This design was run with a modified .lib file in place of the original IHP SG13G2 PDK's. Gate delays, capacitances and power were changed (see the excerpt below), so these are not the results of the original IHP SG13G2. The PDK's .lef, .gds and wire RC files are unchanged.

$ cat src/rtl/pcs_rx_pkg.sv
// Shared types and helpers for the 64b/66b receive block-sync path.
package pcs_rx_pkg;

  typedef enum logic {
    HUNT   = 1'b0,
    LOCKED = 1'b1
  } lock_state_t;

  typedef enum logic {
    PH_HDR = 1'b0,
    PH_W1  = 1'b1
  } phase_t;

  localparam logic [1:0] SYNC_DATA = 2'b01;
  localparam logic [1:0] SYNC_CTRL = 2'b10;

  function automatic logic hdr_is_valid(input logic [1:0] hdr);
    return (hdr == SYNC_DATA) || (hdr == SYNC_CTRL);
  endfunction

endpackage

$ cat src/rtl/pcs_rx_block_sync_chk.sv
// Occupancy checker for the receive bit buffer.
module pcs_rx_block_sync_chk #(
  parameter int BUF_WIDTH = 128,
  parameter int OCC_W     = 8
) (
  input logic             i_clk,
  input logic             i_reset_n,
  input logic [OCC_W-1:0] i_occupancy
);

  // Buffer fill including this cycle's appended word must stay below the depth.
  a_occupancy: assert property (@(posedge i_clk) disable iff (!i_reset_n)
    (int'(i_occupancy) < BUF_WIDTH));

endmodule

$ cat src/rtl/pcs_rx_lock_fsm.sv
// Block-lock state machine: counts good/bad sync headers and requests a
// one-bit slip whenever alignment is judged wrong.
module pcs_rx_lock_fsm
  import pcs_rx_pkg::*;
#(
  parameter int SH_CNT_MAX   = 64,
  parameter int SH_INVLD_MAX = 16
) (
  input  logic       i_clk,
  input  logic       i_reset_n,
  input  logic [1:0] i_hdr,
  input  logic       i_hdr_strobe,
  output logic       o_slip,
  output logic       o_block_lock
);

  localparam logic [5:0] SH_LAST    = 6'(SH_CNT_MAX - 1);
  localparam logic [4:0] INVLD_LAST = 5'(SH_INVLD_MAX - 1);

  lock_state_t state_q, state_d;
  logic [5:0]  sh_cnt_q, sh_cnt_d;
  logic [4:0]  sh_invld_cnt_q, sh_invld_cnt_d;
  logic        hdr_ok_s;

  // State and window counters.
  always_ff @(posedge i_clk) begin
    if (!i_reset_n) begin
      state_q        <= HUNT;
      sh_cnt_q       <= 6'd0;
      sh_invld_cnt_q <= 5'd0;
    end else begin
      state_q        <= state_d;
      sh_cnt_q       <= sh_cnt_d;
      sh_invld_cnt_q <= sh_invld_cnt_d;
    end
  end

  // Next-state and slip decision, evaluated once per extracted header.
  always_comb begin
    state_d        = state_q;
    sh_cnt_d       = sh_cnt_q;
    sh_invld_cnt_d = sh_invld_cnt_q;
    o_slip         = 1'b0;
    hdr_ok_s       = hdr_is_valid(i_hdr);
    if (i_hdr_strobe) begin
      case (state_q)
        HUNT: begin
          if (!hdr_ok_s) begin
            o_slip         = 1'b1;
            sh_cnt_d       = 6'd0;
            sh_invld_cnt_d = 5'd0;
          end else if (sh_cnt_q == SH_LAST) begin
            state_d        = LOCKED;
            sh_cnt_d       = 6'd0;
            sh_invld_cnt_d = 5'd0;
          end else begin
            sh_cnt_d = sh_cnt_q + 6'd1;
          end
        end
        LOCKED: begin
          // Too many bad headers wins over a window ending on the same header.
          if (!hdr_ok_s && (sh_invld_cnt_q == INVLD_LAST)) begin
            state_d        = HUNT;
            o_slip         = 1'b1;
            sh_cnt_d       = 6'd0;
            sh_invld_cnt_d = 5'd0;
          end else if (sh_cnt_q == SH_LAST) begin
            sh_cnt_d       = 6'd0;
            sh_invld_cnt_d = 5'd0;
          end else begin
            sh_cnt_d       = sh_cnt_q + 6'd1;
            sh_invld_cnt_d = hdr_ok_s ? sh_invld_cnt_q : sh_invld_cnt_q + 5'd1;
          end
        end
        default: begin
          state_d        = HUNT;
          sh_cnt_d       = 6'd0;
          sh_invld_cnt_d = 5'd0;
        end
      endcase
    end else begin
      state_d = state_q;
    end
  end

  assign o_block_lock = (state_q == LOCKED);

endmodule

$ cat src/rtl/pcs_rx_block_sync.sv
// Re-frames the PMA word stream into 66-bit blocks (header + two payload words)
// and slips the bit alignment until the lock FSM sees consistent headers.
module pcs_rx_block_sync
  import pcs_rx_pkg::*;
#(
  parameter int DATA_WIDTH   = 32,
  parameter int SH_CNT_MAX   = 64,
  parameter int SH_INVLD_MAX = 16,
  parameter int BUF_WIDTH    = 128
) (
  input  logic                  i_clk,
  input  logic                  i_reset_n,
  input  logic [DATA_WIDTH-1:0] i_rx_data,
  input  logic                  i_rx_valid,
  output logic [DATA_WIDTH-1:0] o_rx_data,
  output logic                  o_rx_data_valid,
  output logic [1:0]            o_rx_hdr,
  output logic                  o_rx_hdr_valid,
  output logic                  o_block_lock
);

  localparam int             CNT_W    = $clog2(BUF_WIDTH);
  localparam logic [CNT_W:0] NEED_HDR = (CNT_W+1)'(DATA_WIDTH + 2);
  localparam logic [CNT_W:0] NEED_W1  = (CNT_W+1)'(DATA_WIDTH);

  logic [BUF_WIDTH-1:0]  buf_q, buf_d, merged_s;
  logic [CNT_W-1:0]      buf_cnt_q, buf_cnt_d;
  logic [CNT_W:0]        need_s, avail_s, drop_s;
  phase_t                phase_q, phase_d;
  logic                  ext_s, hdr_strobe_s, slip_s, slip_req_s;
  logic                  slip_pend_q, slip_pend_d;
  logic [DATA_WIDTH-1:0] rx_data_q, rx_data_d;
  logic                  rx_data_valid_q, rx_data_valid_d;
  logic [1:0]            rx_hdr_q, rx_hdr_d;
  logic                  rx_hdr_valid_q, rx_hdr_valid_d;
  logic                  block_lock_s;

  pcs_rx_lock_fsm #(
    .SH_CNT_MAX  (SH_CNT_MAX),
    .SH_INVLD_MAX(SH_INVLD_MAX)
  ) u_lock_fsm (
    .i_clk       (i_clk),
    .i_reset_n   (i_reset_n),
    .i_hdr       (buf_q[1:0]),
    .i_hdr_strobe(hdr_strobe_s),
    .o_slip      (slip_s),
    .o_block_lock(block_lock_s)
  );

  pcs_rx_block_sync_chk #(
    .BUF_WIDTH(BUF_WIDTH),
    .OCC_W    (CNT_W + 1)
  ) u_chk (
    .i_clk      (i_clk),
    .i_reset_n  (i_reset_n),
    .i_occupancy(avail_s)
  );

  // Extraction decision: enough buffered bits for the current phase.
  always_comb begin
    need_s       = (phase_q == PH_HDR) ? NEED_HDR : NEED_W1;
    ext_s        = ({1'b0, buf_cnt_q} >= need_s);
    hdr_strobe_s = ext_s && (phase_q == PH_HDR);
  end

  // Buffer update: append at the fill point, drop extracted bits plus any slip.
  always_comb begin
    merged_s = buf_q;
    avail_s  = {1'b0, buf_cnt_q};
    if (i_rx_valid) begin
      merged_s = buf_q | (BUF_WIDTH'(i_rx_data) << buf_cnt_q);
      avail_s  = {1'b0, buf_cnt_q} + NEED_W1;
    end else begin
      merged_s = buf_q;
    end
    drop_s     = ext_s ? need_s : {(CNT_W+1){1'b0}};
    slip_req_s = slip_s | slip_pend_q;
    // A slip with no spare bit yet waits for the next arriving bit.
    if (slip_req_s && (avail_s > drop_s)) begin
      drop_s      = drop_s + (CNT_W+1)'(1);
      slip_pend_d = 1'b0;
    end else begin
      slip_pend_d = slip_req_s;
    end
    buf_d     = merged_s >> drop_s;
    buf_cnt_d = CNT_W'(avail_s - drop_s);
    if (ext_s) begin
      phase_d = (phase_q == PH_HDR) ? PH_W1 : PH_HDR;
    end else begin
      phase_d = phase_q;
    end
  end

  // Output word selection from the current buffer head.
  always_comb begin
    rx_data_d       = rx_data_q;
    rx_hdr_d        = rx_hdr_q;
    rx_data_valid_d = ext_s;
    rx_hdr_valid_d  = hdr_strobe_s;
    if (hdr_strobe_s) begin
      rx_hdr_d  = buf_q[1:0];
      rx_data_d = buf_q[2 +: DATA_WIDTH];
    end else if (ext_s) begin
      rx_data_d = buf_q[DATA_WIDTH-1:0];
    end else begin
      rx_data_d = rx_data_q;
    end
  end

  // Buffer, phase and output registers.
  always_ff @(posedge i_clk) begin
    if (!i_reset_n) begin
      buf_q           <= {BUF_WIDTH{1'b0}};
      buf_cnt_q       <= {CNT_W{1'b0}};
      phase_q         <= PH_HDR;
      slip_pend_q     <= 1'b0;
      rx_data_q       <= {DATA_WIDTH{1'b0}};
      rx_data_valid_q <= 1'b0;
      rx_hdr_q        <= 2'b00;
      rx_hdr_valid_q  <= 1'b0;
    end else begin
      buf_q           <= buf_d;
      buf_cnt_q       <= buf_cnt_d;
      phase_q         <= phase_d;
      slip_pend_q     <= slip_pend_d;
      rx_data_q       <= rx_data_d;
      rx_data_valid_q <= rx_data_valid_d;
      rx_hdr_q        <= rx_hdr_d;
      rx_hdr_valid_q  <= rx_hdr_valid_d;
    end
  end

  assign o_rx_data       = rx_data_q;
  assign o_rx_data_valid = rx_data_valid_q;
  assign o_rx_hdr        = rx_hdr_q;
  assign o_rx_hdr_valid  = rx_hdr_valid_q;
  assign o_block_lock    = block_lock_s;

endmodule

$ cat config.mk
export PLATFORM = ihp-sg13g2
export DESIGN_NAME = pcs_rx_block_sync
export DESIGN_NICKNAME = d
export VERILOG_FILES = /design/src/rtl/pcs_rx_pkg.sv /design/src/rtl/pcs_rx_block_sync_chk.sv /design/src/rtl/pcs_rx_lock_fsm.sv /design/src/rtl/pcs_rx_block_sync.sv
export SDC_FILE = /design/constraint.sdc
export NUM_CORES = 1
export LEC_CHECK = 0
export BUFFER_PORTS_ARGS = -buffer_cell sg13g2_buf_2
export CAP_MARGIN = 15
export CORE_UTILIZATION = 64
export CTS_BUF_LIST = sg13g2_buf_16
export DETAILED_ROUTE_END_ITERATION = 10
export GPL_ROUTABILITY_DRIVEN = 1
export LIB_FILES = /design/modified/sg13g2_stdcell_typ_1p20V_25C.lib
export PLACE_DENSITY = 0.82
export RECOVER_POWER = 25
export SLEW_MARGIN = 0
export SYNTH_ARGS = -nofsm -noshare
export SYNTH_HDL_FRONTEND = slang
export SYNTH_SLANG_ARGS = --single-unit
$ cat constraint.sdc
create_clock -name i_clk -period 1.8 [get_ports i_clk]
set_input_delay 0.09 -clock i_clk [delete_from_list [all_inputs] [get_ports i_clk]]
set_output_delay 0.09 -clock i_clk [all_outputs]
set_load 0.01 [all_outputs]
$ cat ihp-sg13g2_excerpts/config.mk
# Excerpt of ihp-sg13g2/config.mk
# The design's config.mk overrides what is set with ?=.
export DONT_USE_CELLS += \
sg13g2_lgcp_1 \
sg13g2_sighold \
sg13g2_slgcp_1 \
sg13g2_dfrbp_2
export IO_PLACER_V ?= Metal2
export IO_PLACER_H ?= Metal3
export CORE_MARGIN ?= 17.5
export PLACE_DENSITY ?= 0.65
export MIN_ROUTING_LAYER    ?= Metal2
export MAX_ROUTING_LAYER    ?= Metal5
$ cat ihp-sg13g2_excerpts/tech.lef
# Excerpt of ihp-sg13g2/lef/sg13g2_tech.lef
LAYER Metal2
  TYPE ROUTING ;
  DIRECTION VERTICAL ;
  PITCH 0.48 ;
  WIDTH 0.20 ;
END Metal2
LAYER Metal3
  TYPE ROUTING ;
  DIRECTION HORIZONTAL ;
  PITCH 0.42 ;
  WIDTH 0.20 ;
END Metal3
LAYER Metal4
  TYPE ROUTING ;
  DIRECTION VERTICAL ;
  PITCH 0.48 ;
  WIDTH 0.20 ;
END Metal4
LAYER Metal5
  TYPE ROUTING ;
  DIRECTION HORIZONTAL ;
  PITCH 0.42 ;
  WIDTH 0.20 ;
END Metal5
# Excerpt of ihp-sg13g2/lef/sg13g2_stdcell.lef
SITE CoreSite
  CLASS CORE ;
  SIZE 0.48 BY 3.78 ;
END CoreSite
$ cat ihp-sg13g2_excerpts/setRC.tcl
# Excerpt of ihp-sg13g2/setRC.tcl
# kohm/um and pF/um, for estimates until the routed wires are extracted.
set_layer_rc -layer Metal2 -resistance 2.53519E-03 -capacitance 1.69121E-04
set_layer_rc -layer Metal3 -resistance 1.54329E-03 -capacitance 1.82832E-04
set_layer_rc -layer Metal4 -resistance 6.31424E-04 -capacitance 1.66454E-04
set_layer_rc -layer Metal5 -resistance 6.84051E-04 -capacitance 8.57431E-05
set_wire_rc -signal -resistance 2.07259E-03 -capacitance 1.73072E-04
set_wire_rc -clock -resistance 2.48603E-03 -capacitance 1.44812E-04
$ cat ihp-sg13g2_excerpts/modified/cells.lib
/* Modified .lib (not the original IHP SG13G2 values) */
/* Excerpt of the modified library that the flow read. It holds, for a selection of cell families,
   the type with the most instances after synthesis of run 1. It also covers part of the worst setup
   path after synthesis of run 1. Some of that path's arcs have their delay table, with only the
   index points near the path's slews and loads. Of an arc's conditions, only those that set its
   delay on the path are kept. Further tables are examples, with their first few index points only.
   Everything else is left out. */
/* /design/modified/sg13g2_stdcell_typ_1p20V_25C.lib (modified) */
library (sg13g2_stdcell_typ_1p20V_25C) {
  delay_model : table_lookup;
  capacitive_load_unit (1,pf);
  leakage_power_unit : "1pW";
  time_unit : "1ns";
  voltage_unit : "1V";
  input_threshold_pct_fall : 50;
  input_threshold_pct_rise : 50;
  nom_voltage : 1.2;
  output_threshold_pct_fall : 50;
  output_threshold_pct_rise : 50;
  slew_lower_threshold_pct_fall : 20;
  slew_lower_threshold_pct_rise : 20;
  slew_upper_threshold_pct_fall : 80;
  slew_upper_threshold_pct_rise : 80;
  power_lut_template (POWER_7x7ds1) {
    variable_1 : input_transition_time;
    variable_2 : total_output_net_capacitance;
  }
  lu_table_template (TIMING_DELAY_7x7ds1) {
    variable_1 : input_net_transition;
    variable_2 : total_output_net_capacitance;
  }
  power_lut_template (passive_POWER_7x1ds1) {
    variable_1 : input_transition_time;
  }
  cell (sg13g2_a21oi_1) {
    area : 9.072;
    cell_leakage_power : 112.187;
    pin (Y) {
      direction : "output";
      function : "!((A1*A2)+B1)";
    }
    pin (A1) {
      direction : "input";
      capacitance : 0.00328517;
    }
    pin (A2) {
      direction : "input";
      capacitance : 0.00332394;
    }
    pin (B1) {
      direction : "input";
      capacitance : 0.00313734;
    }
  }
  cell (sg13g2_a221oi_1) {
    area : 14.5152;
    pin (Y) {
      direction : "output";
      function : "!((A1*A2)+(B1*B2)+C1)";
      timing () {
        related_pin : "A2";
        timing_sense : negative_unate;
        timing_type : combinational;
        when : "(A1 * !B1 * !B2 * !C1)";
        cell_fall (TIMING_DELAY_7x7ds1) {
          index_1 ("0.174, 0.3294");
          index_2 ("0.001, 0.0234");
          values ( \
            "0.10535, 0.21251", \
            "0.138891, 0.265309" \
          );
        }
      }
    }
    pin (A1) {
      direction : "input";
      capacitance : 0.00323354;
    }
    pin (A2) {
      direction : "input";
      capacitance : 0.00327269;
    }
    pin (B1) {
      direction : "input";
      capacitance : 0.00318774;
    }
    pin (B2) {
      direction : "input";
      capacitance : 0.00329244;
    }
    pin (C1) {
      direction : "input";
      capacitance : 0.00311293;
    }
  }
  cell (sg13g2_and2_1) {
    area : 9.072;
    cell_leakage_power : 166.508;
    pin (X) {
      direction : "output";
      function : "(A*B)";
      timing () {
        related_pin : "B";
        timing_sense : positive_unate;
        timing_type : combinational;
        cell_rise (TIMING_DELAY_7x7ds1) {
          index_1 ("0.174, 0.3294");
          index_2 ("0.001, 0.0234, 0.039");
          values ( \
            "0.0970594, 0.153015, 0.18754", \
            "0.121079, 0.179028, 0.213492" \
          );
        }
      }
    }
    pin (A) {
      direction : "input";
      capacitance : 0.00274596;
    }
    pin (B) {
      direction : "input";
      capacitance : 0.00273901;
    }
  }
  cell (sg13g2_buf_1) {
    area : 7.2576;
    cell_leakage_power : 125.761;
    pin (X) {
      direction : "output";
      function : "A";
    }
    pin (A) {
      direction : "input";
      capacitance : 0.00298767;
    }
  }
  cell (sg13g2_buf_8) {
    area : 23.5872;
    pin (X) {
      direction : "output";
      function : "A";
      timing () {
        related_pin : "A";
        timing_sense : positive_unate;
        timing_type : combinational;
        cell_rise (TIMING_DELAY_7x7ds1) {
          index_1 ("0.0186, 0.0966");
          index_2 ("0.001, 0.1872");
          values ( \
            "0.0435789, 0.100395", \
            "0.0730692, 0.130802" \
          );
        }
      }
    }
    pin (A) {
      direction : "input";
      capacitance : 0.0113068;
    }
  }
  cell (sg13g2_dfrbpq_1) {
    area : 48.9888;
    cell_leakage_power : 408.413;
    pin (Q) {
      direction : "output";
      function : "IQ";
      timing () {
        related_pin : "CLK";
        timing_sense : non_unate;
        timing_type : rising_edge;
        cell_fall (TIMING_DELAY_7x7ds1) {
          index_1 ("0.0186, 0.0966");
          index_2 ("0.001, 0.0234, 0.039");
          values ( \
            "0.0956567, 0.129653, 0.151113", \
            "0.118974, 0.153049, 0.174594" \
          );
        }
      }
    }
    pin (CLK) {
      direction : "input";
      capacitance : 0.0026312;
      internal_power () {
        rise_power (passive_POWER_7x1ds1) {
          index_1 ("0.0186, 0.0966");
          values ( \
            "0.0151341, 0.0146049" \
          );
        }
      }
    }
    pin (D) {
      direction : "input";
      capacitance : 0.00134864;
    }
    pin (RESET_B) {
      direction : "input";
      capacitance : 0.00483233;
    }
    ff (IQ,IQN) {
      clear : "RESET_B'";
      clocked_on : "CLK";
      next_state : "D";
    }
  }
  cell (sg13g2_inv_1) {
    area : 5.4432;
    cell_leakage_power : 71.8236;
    pin (Y) {
      direction : "output";
      function : "!(A)";
      timing () {
        related_pin : "A";
        timing_sense : negative_unate;
        timing_type : combinational;
        cell_rise (TIMING_DELAY_7x7ds1) {
          index_1 ("0.0186, 0.0966, 0.174");
          index_2 ("0.001, 0.0234, 0.039");
          values ( \
            "0.0191252, 0.0789541, 0.119167", \
            "0.0370451, 0.118462, 0.160278", \
            "0.0459971, 0.149758, 0.19645" \
          );
        }
      }
    }
    pin (A) {
      direction : "input";
      capacitance : 0.00255203;
    }
  }
  cell (sg13g2_mux2_1) {
    area : 18.144;
    cell_leakage_power : 337.484;
    pin (X) {
      direction : "output";
      function : "(!S*A0)+(S*A1)";
      timing () {
        related_pin : "S";
        timing_sense : negative_unate;
        timing_type : combinational;
        when : "(A0 * !A1)";
        cell_fall (TIMING_DELAY_7x7ds1) {
          index_1 ("0.0186, 0.0966, 0.174");
          index_2 ("0.001, 0.0234");
          values ( \
            "0.126132, 0.186262", \
            "0.156513, 0.216577", \
            "0.175872, 0.235829" \
          );
        }
      }
      internal_power () {
        related_pin : "S";
        rise_power (POWER_7x7ds1) {
          index_1 ("0.0186, 0.0966");
          index_2 ("0.001, 0.0234, 0.039");
          values ( \
            "0.0121629, 0.0126729, 0.0127097", \
            "0.0120405, 0.0125246, 0.0126029" \
          );
        }
      }
    }
    pin (A0) {
      direction : "input";
      capacitance : 0.00289177;
    }
    pin (A1) {
      direction : "input";
      capacitance : 0.00299999;
    }
    pin (S) {
      direction : "input";
      capacitance : 0.00525232;
    }
  }
  cell (sg13g2_nand2_1) {
    area : 7.2576;
    cell_leakage_power : 111.306;
    pin (Y) {
      direction : "output";
      function : "!(A*B)";
      timing () {
        related_pin : "A";
        timing_sense : negative_unate;
        timing_type : combinational;
        cell_rise (TIMING_DELAY_7x7ds1) {
          index_1 ("0.0186, 0.0966, 0.174");
          index_2 ("0.001, 0.0234");
          values ( \
            "0.0147667, 0.0564592", \
            "0.0284086, 0.0841834", \
            "0.0352165, 0.10615" \
          );
        }
      }
    }
    pin (A) {
      direction : "input";
      capacitance : 0.00282821;
    }
    pin (B) {
      direction : "input";
      capacitance : 0.00291856;
    }
  }
  cell (sg13g2_nor2_1) {
    area : 7.2576;
    cell_leakage_power : 77.1189;
    pin (Y) {
      direction : "output";
      function : "!(A+B)";
    }
    pin (A) {
      direction : "input";
      capacitance : 0.0040137;
    }
    pin (B) {
      direction : "input";
      capacitance : 0.00385316;
    }
  }
  cell (sg13g2_nor4_2) {
    area : 21.7728;
    pin (Y) {
      direction : "output";
      function : "!(A+B+C+D)";
      timing () {
        related_pin : "D";
        timing_sense : negative_unate;
        timing_type : combinational;
        cell_rise (TIMING_DELAY_7x7ds1) {
          index_1 ("0.0186, 0.0966, 0.174");
          index_2 ("0.001, 0.0468");
          values ( \
            "0.054794, 0.299124", \
            "0.0761527, 0.321667", \
            "0.0918808, 0.345696" \
          );
        }
      }
    }
    pin (A) {
      direction : "input";
      capacitance : 0.00760172;
    }
    pin (B) {
      direction : "input";
      capacitance : 0.00754665;
    }
    pin (C) {
      direction : "input";
      capacitance : 0.00748712;
    }
    pin (D) {
      direction : "input";
      capacitance : 0.00730484;
    }
  }
  cell (sg13g2_o21ai_1) {
    area : 9.072;
    cell_leakage_power : 177.296;
    pin (Y) {
      direction : "output";
      function : "!((A1+A2)*B1)";
      timing () {
        related_pin : "A1";
        timing_sense : negative_unate;
        timing_type : combinational;
        cell_rise (TIMING_DELAY_7x7ds1) {
          index_1 ("0.0186, 0.0966");
          index_2 ("0.001, 0.0234, 0.039");
          values ( \
            "0.0421101, 0.140885, 0.20852", \
            "0.0600694, 0.1613, 0.229113" \
          );
        }
      }
      internal_power () {
        related_pin : "B1";
        rise_power (POWER_7x7ds1) {
          index_1 ("0.0186, 0.0966");
          index_2 ("0.001, 0.0234, 0.039");
          values ( \
            "0.0025029, 0.00326191, 0.00325064", \
            "0.00227624, 0.00291308, 0.00297067" \
          );
        }
      }
    }
    pin (A1) {
      direction : "input";
      capacitance : 0.00401214;
    }
    pin (A2) {
      direction : "input";
      capacitance : 0.00397531;
    }
    pin (B1) {
      direction : "input";
      capacitance : 0.00381946;
    }
  }
  cell (sg13g2_or2_1) {
    area : 9.072;
    cell_leakage_power : 144.768;
    pin (X) {
      direction : "output";
      function : "(A+B)";
    }
    pin (A) {
      direction : "input";
      capacitance : 0.00311063;
    }
    pin (B) {
      direction : "input";
      capacitance : 0.00289437;
    }
  }
  cell (sg13g2_or3_1) {
    area : 12.7008;
    pin (X) {
      direction : "output";
      function : "(A+B+C)";
      timing () {
        related_pin : "A";
        timing_sense : positive_unate;
        timing_type : combinational;
        cell_fall (TIMING_DELAY_7x7ds1) {
          index_1 ("0.0186, 0.0966");
          index_2 ("0.001, 0.0234");
          values ( \
            "0.117009, 0.18296", \
            "0.140776, 0.206863" \
          );
        }
      }
    }
    pin (A) {
      direction : "input";
      capacitance : 0.00326873;
    }
    pin (B) {
      direction : "input";
      capacitance : 0.00318481;
    }
    pin (C) {
      direction : "input";
      capacitance : 0.00302788;
    }
  }
  cell (sg13g2_tiehi) {
    area : 7.2576;
    cell_leakage_power : 38.9043;
    pin (L_HI) {
      direction : "output";
      function : "1";
    }
  }
  cell (sg13g2_xnor2_1) {
    area : 14.5152;
    cell_leakage_power : 204.505;
    pin (Y) {
      direction : "output";
      function : "!(A^B)";
      timing () {
        related_pin : "A";
        timing_sense : non_unate;
        timing_type : combinational;
        cell_rise (TIMING_DELAY_7x7ds1) {
          index_1 ("0.0186, 0.0966, 0.174");
          index_2 ("0.001, 0.0234");
          values ( \
            "0.0369893, 0.126762", \
            "0.0557177, 0.148636", \
            "0.0673521, 0.16753" \
          );
        }
      }
    }
    pin (A) {
      direction : "input";
      capacitance : 0.00567801;
    }
    pin (B) {
      direction : "input";
      capacitance : 0.00513919;
    }
  }
}
Results with the modified .lib:
* Word level (Yosys, flattened, before mapping) *
Cells that the tools add are included.

cells by class
  shift operators = 2
  bitwise operators = 5
  add/subtract/negate cells = 5
  mux-type cells = 26
  div/mod/pow operators = 0
  equal/unequal tests = 6
  magnitude comparators = 2
  reductions and logical operators = 8
  $mul = 0

operators with widths
  kind                                           count
  2-to-1 mux 128 bit                             1
  bitwise OR 128 bit                             1
  left shift 32 x 7 -> 128 bit                   1
  right shift 128 x 8 -> 128 bit                 1
  2-to-1 mux 32 bit                              2
  2-to-1 mux 5 bit                               5
  2-to-1 mux 6 bit                               4
  one-hot mux 6 bit (2 select lines)             1
  one-hot mux 5 bit (2 select lines)             1
  adder 7 x 6 -> 8 bit, second input constant    1
  > comparator 8 x 6 -> 1 bit                    1
  2-to-1 mux 8 bit                               1
  adder 6 x 1 -> 7 bit, second input constant    1
  >= comparator 7 x 6 -> 1 bit                   1
  2-to-1 mux 1 bit                               7
  2-to-1 mux 7 bit                               1
  subtractor 7 bit                               1
  adder 6 x 1 -> 6 bit, second input constant    1
  == test 6 bit, second input constant           1
  adder 5 x 1 -> 5 bit, second input constant    1
  == test 5 x 4 -> 1 bit, second input constant  1
  inequality test 4 bit, second input constant   1
  one-hot mux 1 bit (2 select lines)             2
  logical AND 1 bit                              3
  other kinds (11)                               13

word-level totals
  bits in read-only memories = 0
  output and inout bits = 37
  logic and storage cells = 65
  bits in registers = 185
  bits in latches = 0
  memories kept = 0
  bits of input ports = 35
  bits in writable memories = 0

* Logic depth before layout (Yosys ltp) *
Gate-level depths: netlist of run 1.

  word-level depth = 11
  gate-level depth with buffers = 16

* Modules after synthesis *
A second synthesis of run 1 with hierarchy kept.

unflattened totals
  cell total of the unflattened synthesis = 1958
  area total of the unflattened synthesis = 28201.0 sq um

modules (own cells, without submodules)
  module             area an instance (sq um)  instances  cells each
  pcs_rx_block_sync  27018.2                   1          1887
  pcs_rx_lock_fsm    1182.9                    1          71

* Worst setup path before layout of run 1 *
OpenSTA, ideal clock, no wires.

  path kind = register to register
  start = register buf_cnt_q[3]
  end = register buf_q[0]
  clock period less this slack = 1.550 ns
  data arrival time = 1.465 ns
  buffers on the path = 4
  cell stages (with the launch flop) = 13
  setup slack = 0.250 ns
  data required time = 1.715 ns
  cell sequence = dfrbpq_1 buf_8 or3_1 buf_4 nor4_2 and2_1 buf_4 a21o_2 buf_8 mux2_1 a221oi_1 a221oi_1 a221oi_1

between the ends
  cells in the longest elaborated chain, start to end = 7

RTL lines
  element                                                       line                      source
  start, declared                                               pcs_rx_block_sync.sv:27   logic [CNT_W-1:0] buf_cnt_q, buf_cnt_d;
  start signal, assigned                                        pcs_rx_block_sync.sv:114  buf_cnt_q <= {CNT_W{1'b0}};
  start signal, assigned                                        pcs_rx_block_sync.sv:123  buf_cnt_q <= buf_cnt_d;
  branches (longest 6 deep; another with adder 7 x 6 -> 8 bit)  -
  right shift 128 x 8 -> 128 bit *                              pcs_rx_block_sync.sv:85   buf_d = merged_s >> drop_s;
  end signal, assigned                                          pcs_rx_block_sync.sv:113  buf_q <= {BUF_WIDTH{1'b0}};
  end signal, assigned                                          pcs_rx_block_sync.sv:122  buf_q <= buf_d;
  end, declared                                                 pcs_rx_block_sync.sv:26   logic [BUF_WIDTH-1:0] buf_q, buf_d, merged_s;

Mark *: on every way between the ends.
A chain may end at the register's enable or synchronous reset.

* Final worst setup path of run 1 *
  start = register buf_cnt_q[1]
  end = register buf_q[84]

Same word-level chain as after synthesis.

* The excerpt's cells in the synthesized netlist of run 1 *
cells by type
  cell                           count  area of all instances (sq um)
  o21ai_1                        189    1714.6
  dfrbpq_1                       185    9062.9
  nor2_1                         168    1219.3
  nand2_1                        158    1146.7
  buf_1                          153    1110.4
  a21oi_1                        144    1306.4
  mux2_1                         106    1923.3
  a221oi_1                       85     1233.8
  inv_1                          71     386.5
  and2_1                         51     462.7
  or2_1                          36     326.6
  or3_1                          18     228.6
  buf_8                          13     306.6
  xnor2_1                        10     145.2
  nor4_2                         2      43.5
  tiehi                          1      7.3
  types not in the excerpt (22)  564    7352.9
  all cells                      1954   27977.2

* Worst setup path after synthesis of run 1, arc by arc *
OpenSTA, ideal clock, no wires.

launch
  path kind = register to register
  launch clock arrival = 0.0000 ns

arc by arc
  cell      pins    edge in and out  input transition (ns)  fanout  load capacitance (pF)  cell delay (ns)  output arrival (ns)
  dfrbpq_1  CLK->Q  rise->fall       0.0000                 1       0.0111                 0.1054           0.1054
  buf_8     A->X    fall->fall       0.0270                 7       0.0225                 0.0582           0.1636
  or3_1     A->X    fall->fall       0.0190                 1       0.0047                 0.1280           0.2916
  buf_4     A->X    fall->fall       0.0346                 7       0.0281                 0.0694           0.3610
  nor4_2    D->Y    fall->rise       0.0285                 8       0.0258                 0.1898           0.5508
  and2_1    B->X    rise->rise       0.2407                 1       0.0051                 0.1178           0.6685
  buf_4     A->X    rise->rise       0.0316                 4       0.0153                 0.0698           0.7384
  a21o_2    B1->X   rise->rise       0.0259                 1       0.0115                 0.0712           0.8096
  buf_8     A->X    rise->rise       0.0418                 8       0.0724                 0.0742           0.8838
  mux2_1    S->X    rise->fall       0.0388                 1       0.0032                 0.1399           1.0238
  a221oi_1  A2->Y   fall->rise       0.0326                 3       0.0106                 0.1968           1.2205
  a221oi_1  A2->Y   rise->fall       0.1875                 1       0.0032                 0.1190           1.3396
  a221oi_1  B2->Y   fall->rise       0.0813                 1       0.0013                 0.1256           1.4652

end of the path
  data arrival time = 1.4652 ns
  data required time = 1.7153 ns
  setup slack = 0.2500 ns

Results with the modified .lib:
==> results.tsv, run 1 <==
metric	value	unit
Worst setup EP type	register	
clock latency on the worst-skew pair	0.24	ns
Metal3 usage	28.2	%
gr busiest metal	Metal2	
most frequent cells in the layout	320 x buf_1, 189 x o21ai_1, 185 x tiehi	
sequential area share after synthesis	32.4	%
antenna viol nets, final	0	
# rows	54	
post-DP HPWL	68200	um
buffers from clock root to sink, at most	3	
Via density	7.72	
top cells by area, synth	dfrbpq_1 32%, mux2_1 6.9%, mux4_1 6.8%	
Port Buf Inserts	71	
largest net degree at the start of global routing	17	
Synth area leader	dfrbpq_1	
Synth-to-Final Area Change	17.3	%
global-route usage over all layers	19.3	%
most common cell after layout, fill and taps aside	buf_1	
vias in the first global route	16894	
CP Max Fanout	8	
Worst Path Class, Setup	register to register	
die area	59600	sq um
Cell variety after synth	38	
HP Start	i_rx_valid	
total negative slack	0	ns
Setup-failing EPs final	0	
Final Max Tran Viols	0	
crit path from	buf_cnt_q[1]$_SDFF_PN0_	
Final Hold Fails	0	
DRC Markers	0	
Fmax	0.562	GHz
Max VDD drop	18.8	mV
max-cap violations	0	
Final Non-Filler Cells	2377	
status	finished with violations	
Worst-Margin Slew	0.443	ns
initial drt markers	2405	
die height	244	um
core area	42600	sq um
total grt overflow	0	
nets@finish	2407	
leak pwr	738	nW
Worst Setup Start Kind	register	
GP Congestion	0.629	
Final Critical Period	1.78	ns
worst r2r src	buf_cnt_q[1]$_SDFF_PN0_	
predominant post-synthesis flop cell	dfrbpq_1	
Yosys Warn Count	1	
CTS tree	done	
initial antenna violation count	0	
final worst clock skew	0.00704	ns
number of well taps	0	
Initial Utilization	65.7	%
Horiz. Die Dim	244	um
diode count	0	
Post-Route WL	88300	um
placement-stage cell area	30500	sq um
Final Cell Area	32800	sq um
HP Class	input port to register	
TritonRoute pass-1 iters	5	
CTS buffer count	49	
#FFs+latches synth	185	
Cells after Synth	1954	
worst rel slew slack	82.3	%
clock root buffer master	buf_16	
Cells after DPL	2308	
failing checks	fanout limit	
Worst Path Arrival	1.91	ns
share of layout cells above drive strength 1	6.82	%
mean post-synth cell area	14.3	sq um
Metal4 global-route usage	4.88	%
GR Util Metal2	45.4	%
share of the synthesized area in the top cell type	32.4	%
H-tree depth	5	
vias	18340	
first-pass GRT wire length	129000	um
WL/cell	37.1	um
Sink Count	185	
max-fanout violation count	1	
Critical Path RT	1.93	ns
Mapped Area	28000	sq um
Clock Pin Slew Worst Setup and Hold Paths	0.02	ns
pwr/cell area	982	nW/um^2
Core Util, Final	77.0	%
crit share post-route	98.9	%
I/O pins	72	
-- logic make-up (layout without fill, tap and decap cells) --
group | Yosys count | after routing | synth area share, %
other | 1 | 185 | 0.0259
AO/OA/AOI/OAI | 588 | 588 | 22.2
buffers and inverters | 310 | 549 | 9.36
AND/OR/NAND/NOR | 699 | 699 | 21.6
flip-flops | 185 | 185 | 32.4
XOR/XNOR | 14 | 14 | 0.726
multiplexers | 157 | 157 | 13.8
-- where the power goes --
part	switching [W]	total, W	internal (W)
combinational	0.00992	0.0166	0.00665
clock	0.00191	0.00505	0.00314
sequential	0.000620	0.0106	0.0100
total	0.0124	0.0322	0.0198
-- synth_stat cells (2+ instances only) --
master    count
o21ai_1     189
dfrbpq_1    185
nor2_1      168
nand2_1     158
buf_1       153
a21oi_1     144
a22oi_1     118
mux2_1      106
nand3_1      94
a221oi_1     85
inv_1        71
nand2b_1     52
and2_1       51
a21o_1       50
mux4_1       50
buf_2        48
nor3_1       42
or2_1        36
buf_4        22
nand3b_1     18
or3_1        18
and3_1       15
buf_8        13
nand4_1      13
nor4_1       13
nor2b_1      12
xnor2_1      10
xor2_1        4
and4_1        3
inv_2         2
nor2_2        2
nor4_2        2
or4_1         2
-- final timing paths --
kind	endpoint	slack (ns)	cells after the start
worst min-delay path	buf_q[0]$_SDFFE_PN0P_	0.17	3
worst max register to register	buf_q[84]$_SDFF_PN0_	0.02	9
worst max-delay path	buf_q[84]$_SDFF_PN0_	0.02	9
worst min register to register	u_lock_fsm.sh_invld_cnt_q[4]$_SDFFE_PN0P_	0.19	2
-- registers in the layout (all words and copies together) (netlist names) --
name                       count
u_lock_fsm.sh_cnt_q            6
phase_q                        1
u_lock_fsm.sh_invld_cnt_q      5
slip_pend_q                    1
o_rx_hdr_valid                 1
o_rx_hdr                       2
buf_cnt_q                      7
buf_q                        128
o_rx_data_valid                1
u_lock_fsm.o_block_lock        1
o_rx_data                     32
-- repair_timing --
item | 4_1_cts | 5_1_grt
hold endpoints to repair | 3 | 0
pin swaps | 0 | 8
endpoints found under the setup margin | 1 | 63
gates resized for setup | 1 | 8
setup buffers | 0 | 12
hold buffers | 1 | 0
-- worst max-delay path: stages, from the launching register on --
cell,delay (ns)
dfrbpq_1,0.16
inv_2,0.17
buf_1,0.19
mux2_1,0.29
a21oi_1,0.16
nor3_1,0.20
nor4_1,0.07
a221oi_1,0.22
o21ai_1,0.07
a221oi_1,0.14
-- through the flow --
step | total power, W | setup slack (ns) | hold WS [ns]
finish | 0.0322 | 0.0193 | 0.167
global route | 0.0332 | -0.00421 | 0.160
CTS | 0.0314 | 0.0247 | 0.143
detailed placement | 0.0261 | 0.0450 | 0.186
global placement | 0.0258 | 0.0552 | 0.183
floorplan | 0.0218 | 0.250 | 0.175
-- metal layers --
| metal | wire length [um] | vias to the layer above |
|---|---|---|
| Metal3 | 35600 | 2027 |
| Metal2 | 35000 | 8230 |
| Metal5 | 1810 | - |
| Metal4 | 15900 | 192 |
| Metal1 | - | 7891 |
-- layout make-up --
class	count	area, sq um
tie	185	1340
clock buffer	49	2220
clock inverter	7	38.1
sequential	185	9060
multi-input combinational	1458	16300
inverter	73	401
fill	1889	9790
timing repair buffer	420	3440
No activity file was read; power rests on OpenSTA's default activity.
==> run 2, diff against run 1 <==
--- a/config.mk
+++ b/config.mk
@@ -11,6 +11,7 @@
 export CTS_BUF_LIST = sg13g2_buf_16
 export DETAILED_ROUTE_END_ITERATION = 10
 export GPL_ROUTABILITY_DRIVEN = 1
+export GPL_TIMING_DRIVEN = 0
 export LIB_FILES = /design/modified/sg13g2_stdcell_typ_1p20V_25C.lib
 export PLACE_DENSITY = 0.82
 export RECOVER_POWER = 25
Results with the modified .lib:
==> run 2 against run 1 <==
Net effect:
- the flow finishes with violations (fanout limit, setup timing)
- sequential share of layout area is 2.2 points lower
- largest cell class unchanged
- setup slack worse by 0.17 ns
- wire length increased by 38%
- highest routed layer unchanged
- power increased by 15%
- clock-buffer cell count unchanged
- critical path depth is 3 higher
- die area did not move
- critical endpoint is now buf_q[0]$_SDFFE_PN0P_
- critical path type unchanged
- first-iteration DRC count grew 56%
- clock skew increased by 0.0081 ns
==> results.tsv, run 2 (synthesis gave the netlist of run 1 again) <==
metric	value	unit
Worst setup EP type	register	
pwr/cell area	1040	nW/um^2
I/O pins	72	
Fmax	0.512	GHz
die height	244	um
CTS tree	done	
Final Cell Area	35700	sq um
Worst Path Class, Setup	register to register	
max reg flops	128	
Initial Utilization	65.7	%
Via density	8.61	
Worst-Margin Slew	0.532	ns
initial drt markers	3743	
total negative slack	-2.20	ns
RSZ-0062 raised after global routing	true	
diode count	0	
core area	42600	sq um
first-pass GRT wire length	161000	um
CTS buffer count	49	
HP Class	register to register	
Horiz. Die Dim	244	um
Clock Pin Slew Worst Setup and Hold Paths	0.02	ns
Final Max Tran Viols	0	
TritonRoute pass-1 iters	9	
Core Util, Final	83.8	%
WL/cell	48.3	um
nets@finish	2556	
largest net degree at the start of global routing	17	
# rows	54	
Overall Power	0.0370	W
worst rel slew slack	78.8	%
most common cell after layout, fill and taps aside	buf_1	
antenna viol nets, final	0	
most frequent cells in the layout	293 x buf_1, 189 x o21ai_1, 185 x tiehi	
Biggest register	buf_q	
buffers from clock root to sink, at most	3	
hold buffers post-CTS	0	
Post-Route WL	122000	um
global-route usage over all layers	25.3	%
Sink Count	185	
initial antenna violation count	0	
placement-stage cell area	31100	sq um
Worst Setup Start Kind	register	
Final WS setup	-0.155	ns
clock root buffer master	buf_16	
max-cap violations	0	
leak pwr	722	nW
Synth-to-Final Area Change	27.7	%
post-DP HPWL	89900	um
status	finished with violations	
Worst Path Arrival	2.08	ns
final worst clock skew	0.0151	ns
share of layout cells above drive strength 1	15.6	%
failing checks	fanout limit, setup timing	
GP Congestion	0.716	
Setup-failing EPs final	59	
CP Max Fanout	8	
max-fanout violation count	1	
Critical Path RT	1.93	ns
clock latency on the worst-skew pair	0.25	ns
vias	21747	
die area	59600	sq um
H-tree depth	5	
vias in the first global route	18812	
Port Buf Inserts	69	
number of well taps	0	
Final Hold Fails	0	
Final Critical Period	1.95	ns
Max VDD drop	20.8	mV
total grt overflow	0	
DRC Markers	0	
crit share post-route	109	%
## run 2: per-stage QoR
step | setup WS [ns] | std cells | hold WS (ns)
floorplan | 0.250 | 2138 | 0.175
global placement | -0.175 | 2207 | 0.182
detailed placement | -1.07 | 2364 | 0.191
CTS | -0.00257 | 2467 | 0.137
global route | -0.121 | 2526 | 0.199
finish | -0.155 | 2526 | 0.194
## run 2: layout make-up
cell class,instances,area [sq um]
Buffer,227,2470
Clock buffer,49,2220
Clock inverter,7,38.1
Fill cell,1524,6900
Inverter,73,408
Multi-Input combinational cell,1458,16500
Sequential cell,185,9070
Tie cell,185,1340
Timing Repair Buffer,342,3650
## run 2: timing repair
action                     in CTS  in global routing
pin swaps                      36                 41
cloned                          0                  0
setup buffers                  53                 68
gates resized for setup       209                114
setup endpoints to repair     168                136
## run 2: path summary, 6_finish.rpt
kind	to	cells after the start	startpoint	slack, ns
setup reg to reg	buf_q[0]$_SDFFE_PN0P_	12	buf_cnt_q[6]$_SDFF_PN0_	-0.15
hold / removal	u_lock_fsm.sh_invld_cnt_q[4]$_SDFFE_PN0P_	2	u_lock_fsm.sh_invld_cnt_q[4]$_SDFFE_PN0P_	0.19
setup / recovery	buf_q[0]$_SDFFE_PN0P_	12	buf_cnt_q[6]$_SDFF_PN0_	-0.15
hold reg to reg	u_lock_fsm.sh_invld_cnt_q[4]$_SDFFE_PN0P_	2	u_lock_fsm.sh_invld_cnt_q[4]$_SDFFE_PN0P_	0.19
## run 2: worst max-delay path, stage by stage, from the launching register on
cell	delay [ns]
dfrbpq_1	0.10
buf_1	0.09
buf_2	0.09
nor2b_1	0.15
nand2_1	0.06
buf_1	0.06
buf_1	0.20
nor2_1	0.29
a21oi_1	0.20
and2_1	0.11
nor3_1	0.15
a221oi_1	0.09
a221oi_1	0.24
## run 2: where the power goes
group | switching (W) | total (W) | internal (W)
registers | 0.000576 | 0.0106 | 0.0100
logic | 0.0130 | 0.0214 | 0.00837
clock network | 0.00192 | 0.00506 | 0.00314
total | 0.0155 | 0.0370 | 0.0215
## run 2: routing by layer
layer	share of wire, %	wire length [um]	GRT usage [%]	vias to the layer above
Metal1	-	-	-	8179
Metal4	23	28400	11.4	1139
Metal2	30	36900	48.8	9042
Metal3	37	45000	37.9	3387
Metal5	9.7	11800	4.92	-
==> run 3, diff against run 2 <==
--- a/config.mk
+++ b/config.mk
@@ -15,6 +15,7 @@
 export LIB_FILES = /design/modified/sg13g2_stdcell_typ_1p20V_25C.lib
 export PLACE_DENSITY = 0.82
 export RECOVER_POWER = 25
+export SKIP_CTS_REPAIR_TIMING = 1
 export SLEW_MARGIN = 0
 export SYNTH_ARGS = -nofsm -noshare
 export SYNTH_HDL_FRONTEND = slang
Results with the modified .lib:
==> run 3 against run 2 <==
Net effect:
- the run still ends with fanout limit, setup timing unresolved
- critical path depth down 1
- via count fell by 2.3%
- clock skew up 0.0015 ns
- fmax up 3.1%
- register-to-register slack better by 0.06 ns
- sequential power is essentially flat
- critical endpoint is now buf_q[28]$_SDFF_PN0_
==> results.tsv, run 3 (synthesis gave the netlist of run 1 again) <==
metric	value	unit
Overall Power	0.0363	W
wl on Metal2	36400	um
status	finished with violations	
TritonRoute pass-1 iters	6	
I/O pins	72	
antenna viol nets, final	0	
Final Max Tran Viols	0	
diode count	0	
Post-Route WL	119000	um
RSZ-0062 raised after global routing	true	
Final WS setup	-0.0966	ns
HP Class	register to register	
clock latency on the worst-skew pair	0.25	ns
cell count of the worst hold path	2	
crit share post-route	105	%
share of layout cells above drive strength 1	14.5	%
Fmax	0.527	GHz
Critical Path RT	1.95	ns
initial drt markers	3782	
Worst-Margin Slew	0.501	ns
Initial Utilization	65.7	%
Max VDD drop	18.4	mV
max-cap violations	0	
FF-to-FF End	buf_q[28]$_SDFF_PN0_	
Worst Setup Start Kind	register	
worst r2r src	buf_cnt_q[6]$_SDFF_PN0_	
max reg flops	128	
Horiz. Die Dim	244	um
WL/cell	47.2	um
Sink Count	185	
H-tree depth	5	
largest net degree at the start of global routing	17	
Final Critical Period	1.90	ns
initial antenna violation count	0	
Worst Path Arrival	2.05	ns
cells on worst reg2reg path	11	
Final Non-Filler Cells	2513	
buffers from clock root to sink, at most	3	
total grt overflow	0	
vias in the first global route	18539	
DRC Markers	0	
CTS tree	done	
Port Buf Inserts	69	
routed wl Metal4	26500	um
max-fanout violation count	1	
global-route usage over all layers	24.7	%
# rows	54	
pwr/cell area	1030	nW/um^2
vias	21239	
leak pwr	721	nW
die area	59600	sq um
most common cell after layout, fill and taps aside	buf_1	
Synth-to-Final Area Change	26.1	%
CTS buffer count	49	
HP Start	u_lock_fsm.sh_invld_cnt_q[4]$_SDFFE_PN0P_	
clock root buffer master	buf_16	
Via density	8.45	
WL Metal3	45000	um
Cells after DPL	2364	
nets@finish	2543	
final worst clock skew	0.0167	ns
most frequent cells in the layout	299 x buf_1, 189 x o21ai_1, 185 x tiehi	
failing checks	fanout limit, setup timing	
Worst setup EP type	register	
Biggest register	buf_q	
Final Hold Fails	0	
core area	42600	sq um
worst rel slew slack	80.0	%
CP Max Fanout	8	
setup slack, reg-to-reg	-0.1	ns
first-pass GRT wire length	157000	um
Worst Path Class, Setup	register to register	
post-DP HPWL	89900	um
Placement Setup Slack	-1.07	ns
Setup-failing EPs final	51	
Hold Path End	u_lock_fsm.sh_invld_cnt_q[4]$_SDFFE_PN0P_	
Clock Pin Slew Worst Setup and Hold Paths	0.02	ns
GP Congestion	0.716	
crit path from	buf_cnt_q[6]$_SDFF_PN0_	
die height	244	um
number of well taps	0	
## run 3: cell types whose count changed in the layout (fill, tap and decap cells not counted), sizes merged
cell and delta:
buf -13
## run 3: final cells by class
cell class / count / area (sq um)
Buffer: 225 / 2300
Clock buffer: 49 / 2220
Clock inverter: 7 / 38.1
Fill cell: 1591 / 7340
Inverter: 73 / 408
Multi-Input combinational cell: 1458 / 16500
Sequential cell: 185 / 9070
Tie cell: 185 / 1340
Timing Repair Buffer: 331 / 3430
## run 3: how the worst max path moves through the flow
stage                                        to  slack (ns)  cells after the start
final                      buf_q[28]$_SDFF_PN0_        -0.1                     11
after global routing        buf_q[3]$_SDFF_PN0_       -0.09                     14
after global placement     buf_q[61]$_SDFF_PN0_       -0.17                     11
after CTS                  buf_q[66]$_SDFF_PN0_       -1.08                     20
after detailed placement   buf_q[66]$_SDFF_PN0_       -1.07                     20
after floorplan           buf_q[0]$_SDFFE_PN0P_        0.25                     12
## run 3: critical path: stages (launching register included)
cell	delay (ns)
dfrbpq_1	0.10
buf_1	0.09
nand2b_1	0.07
buf_1	0.10
buf_1	0.18
nor2_1	0.41
buf_1	0.17
buf_1	0.21
a21oi_1	0.14
mux2_1	0.13
a21o_1	0.11
a221oi_1	0.09
## run 3: stage by stage
step	hold slack, ns	cell area [sq um]	setup TNS (ns)	utilization [%]
after global placement	0.182	29900	-3.57	70.3
after floorplan	0.175	29300	0	-
final	0.198	35300	-1.77	82.8
after global routing	0.203	35300	-1.09	82.8
after CTS	0.162	33300	-106.36	78.2
after detailed placement	0.191	31100	-107.18	72.9
## run 3: metal layers
layer / part of all wire [%] / vias to the layer above / global-route usage (%)
Metal2: 31 / 8942 / 47.1
Metal5: 9.0 / - / 5.07
Metal4: 22 / 999 / 10.6
Metal1: - / 8154 / -
Metal3: 38 / 3144 / 37.4
## run 3: report_power, final
group	internal [W]	switching, W	total (W)
clock network	0.00314	0.00192	0.00506
logic	0.00807	0.0126	0.0207
registers	0.0100	0.000591	0.0106
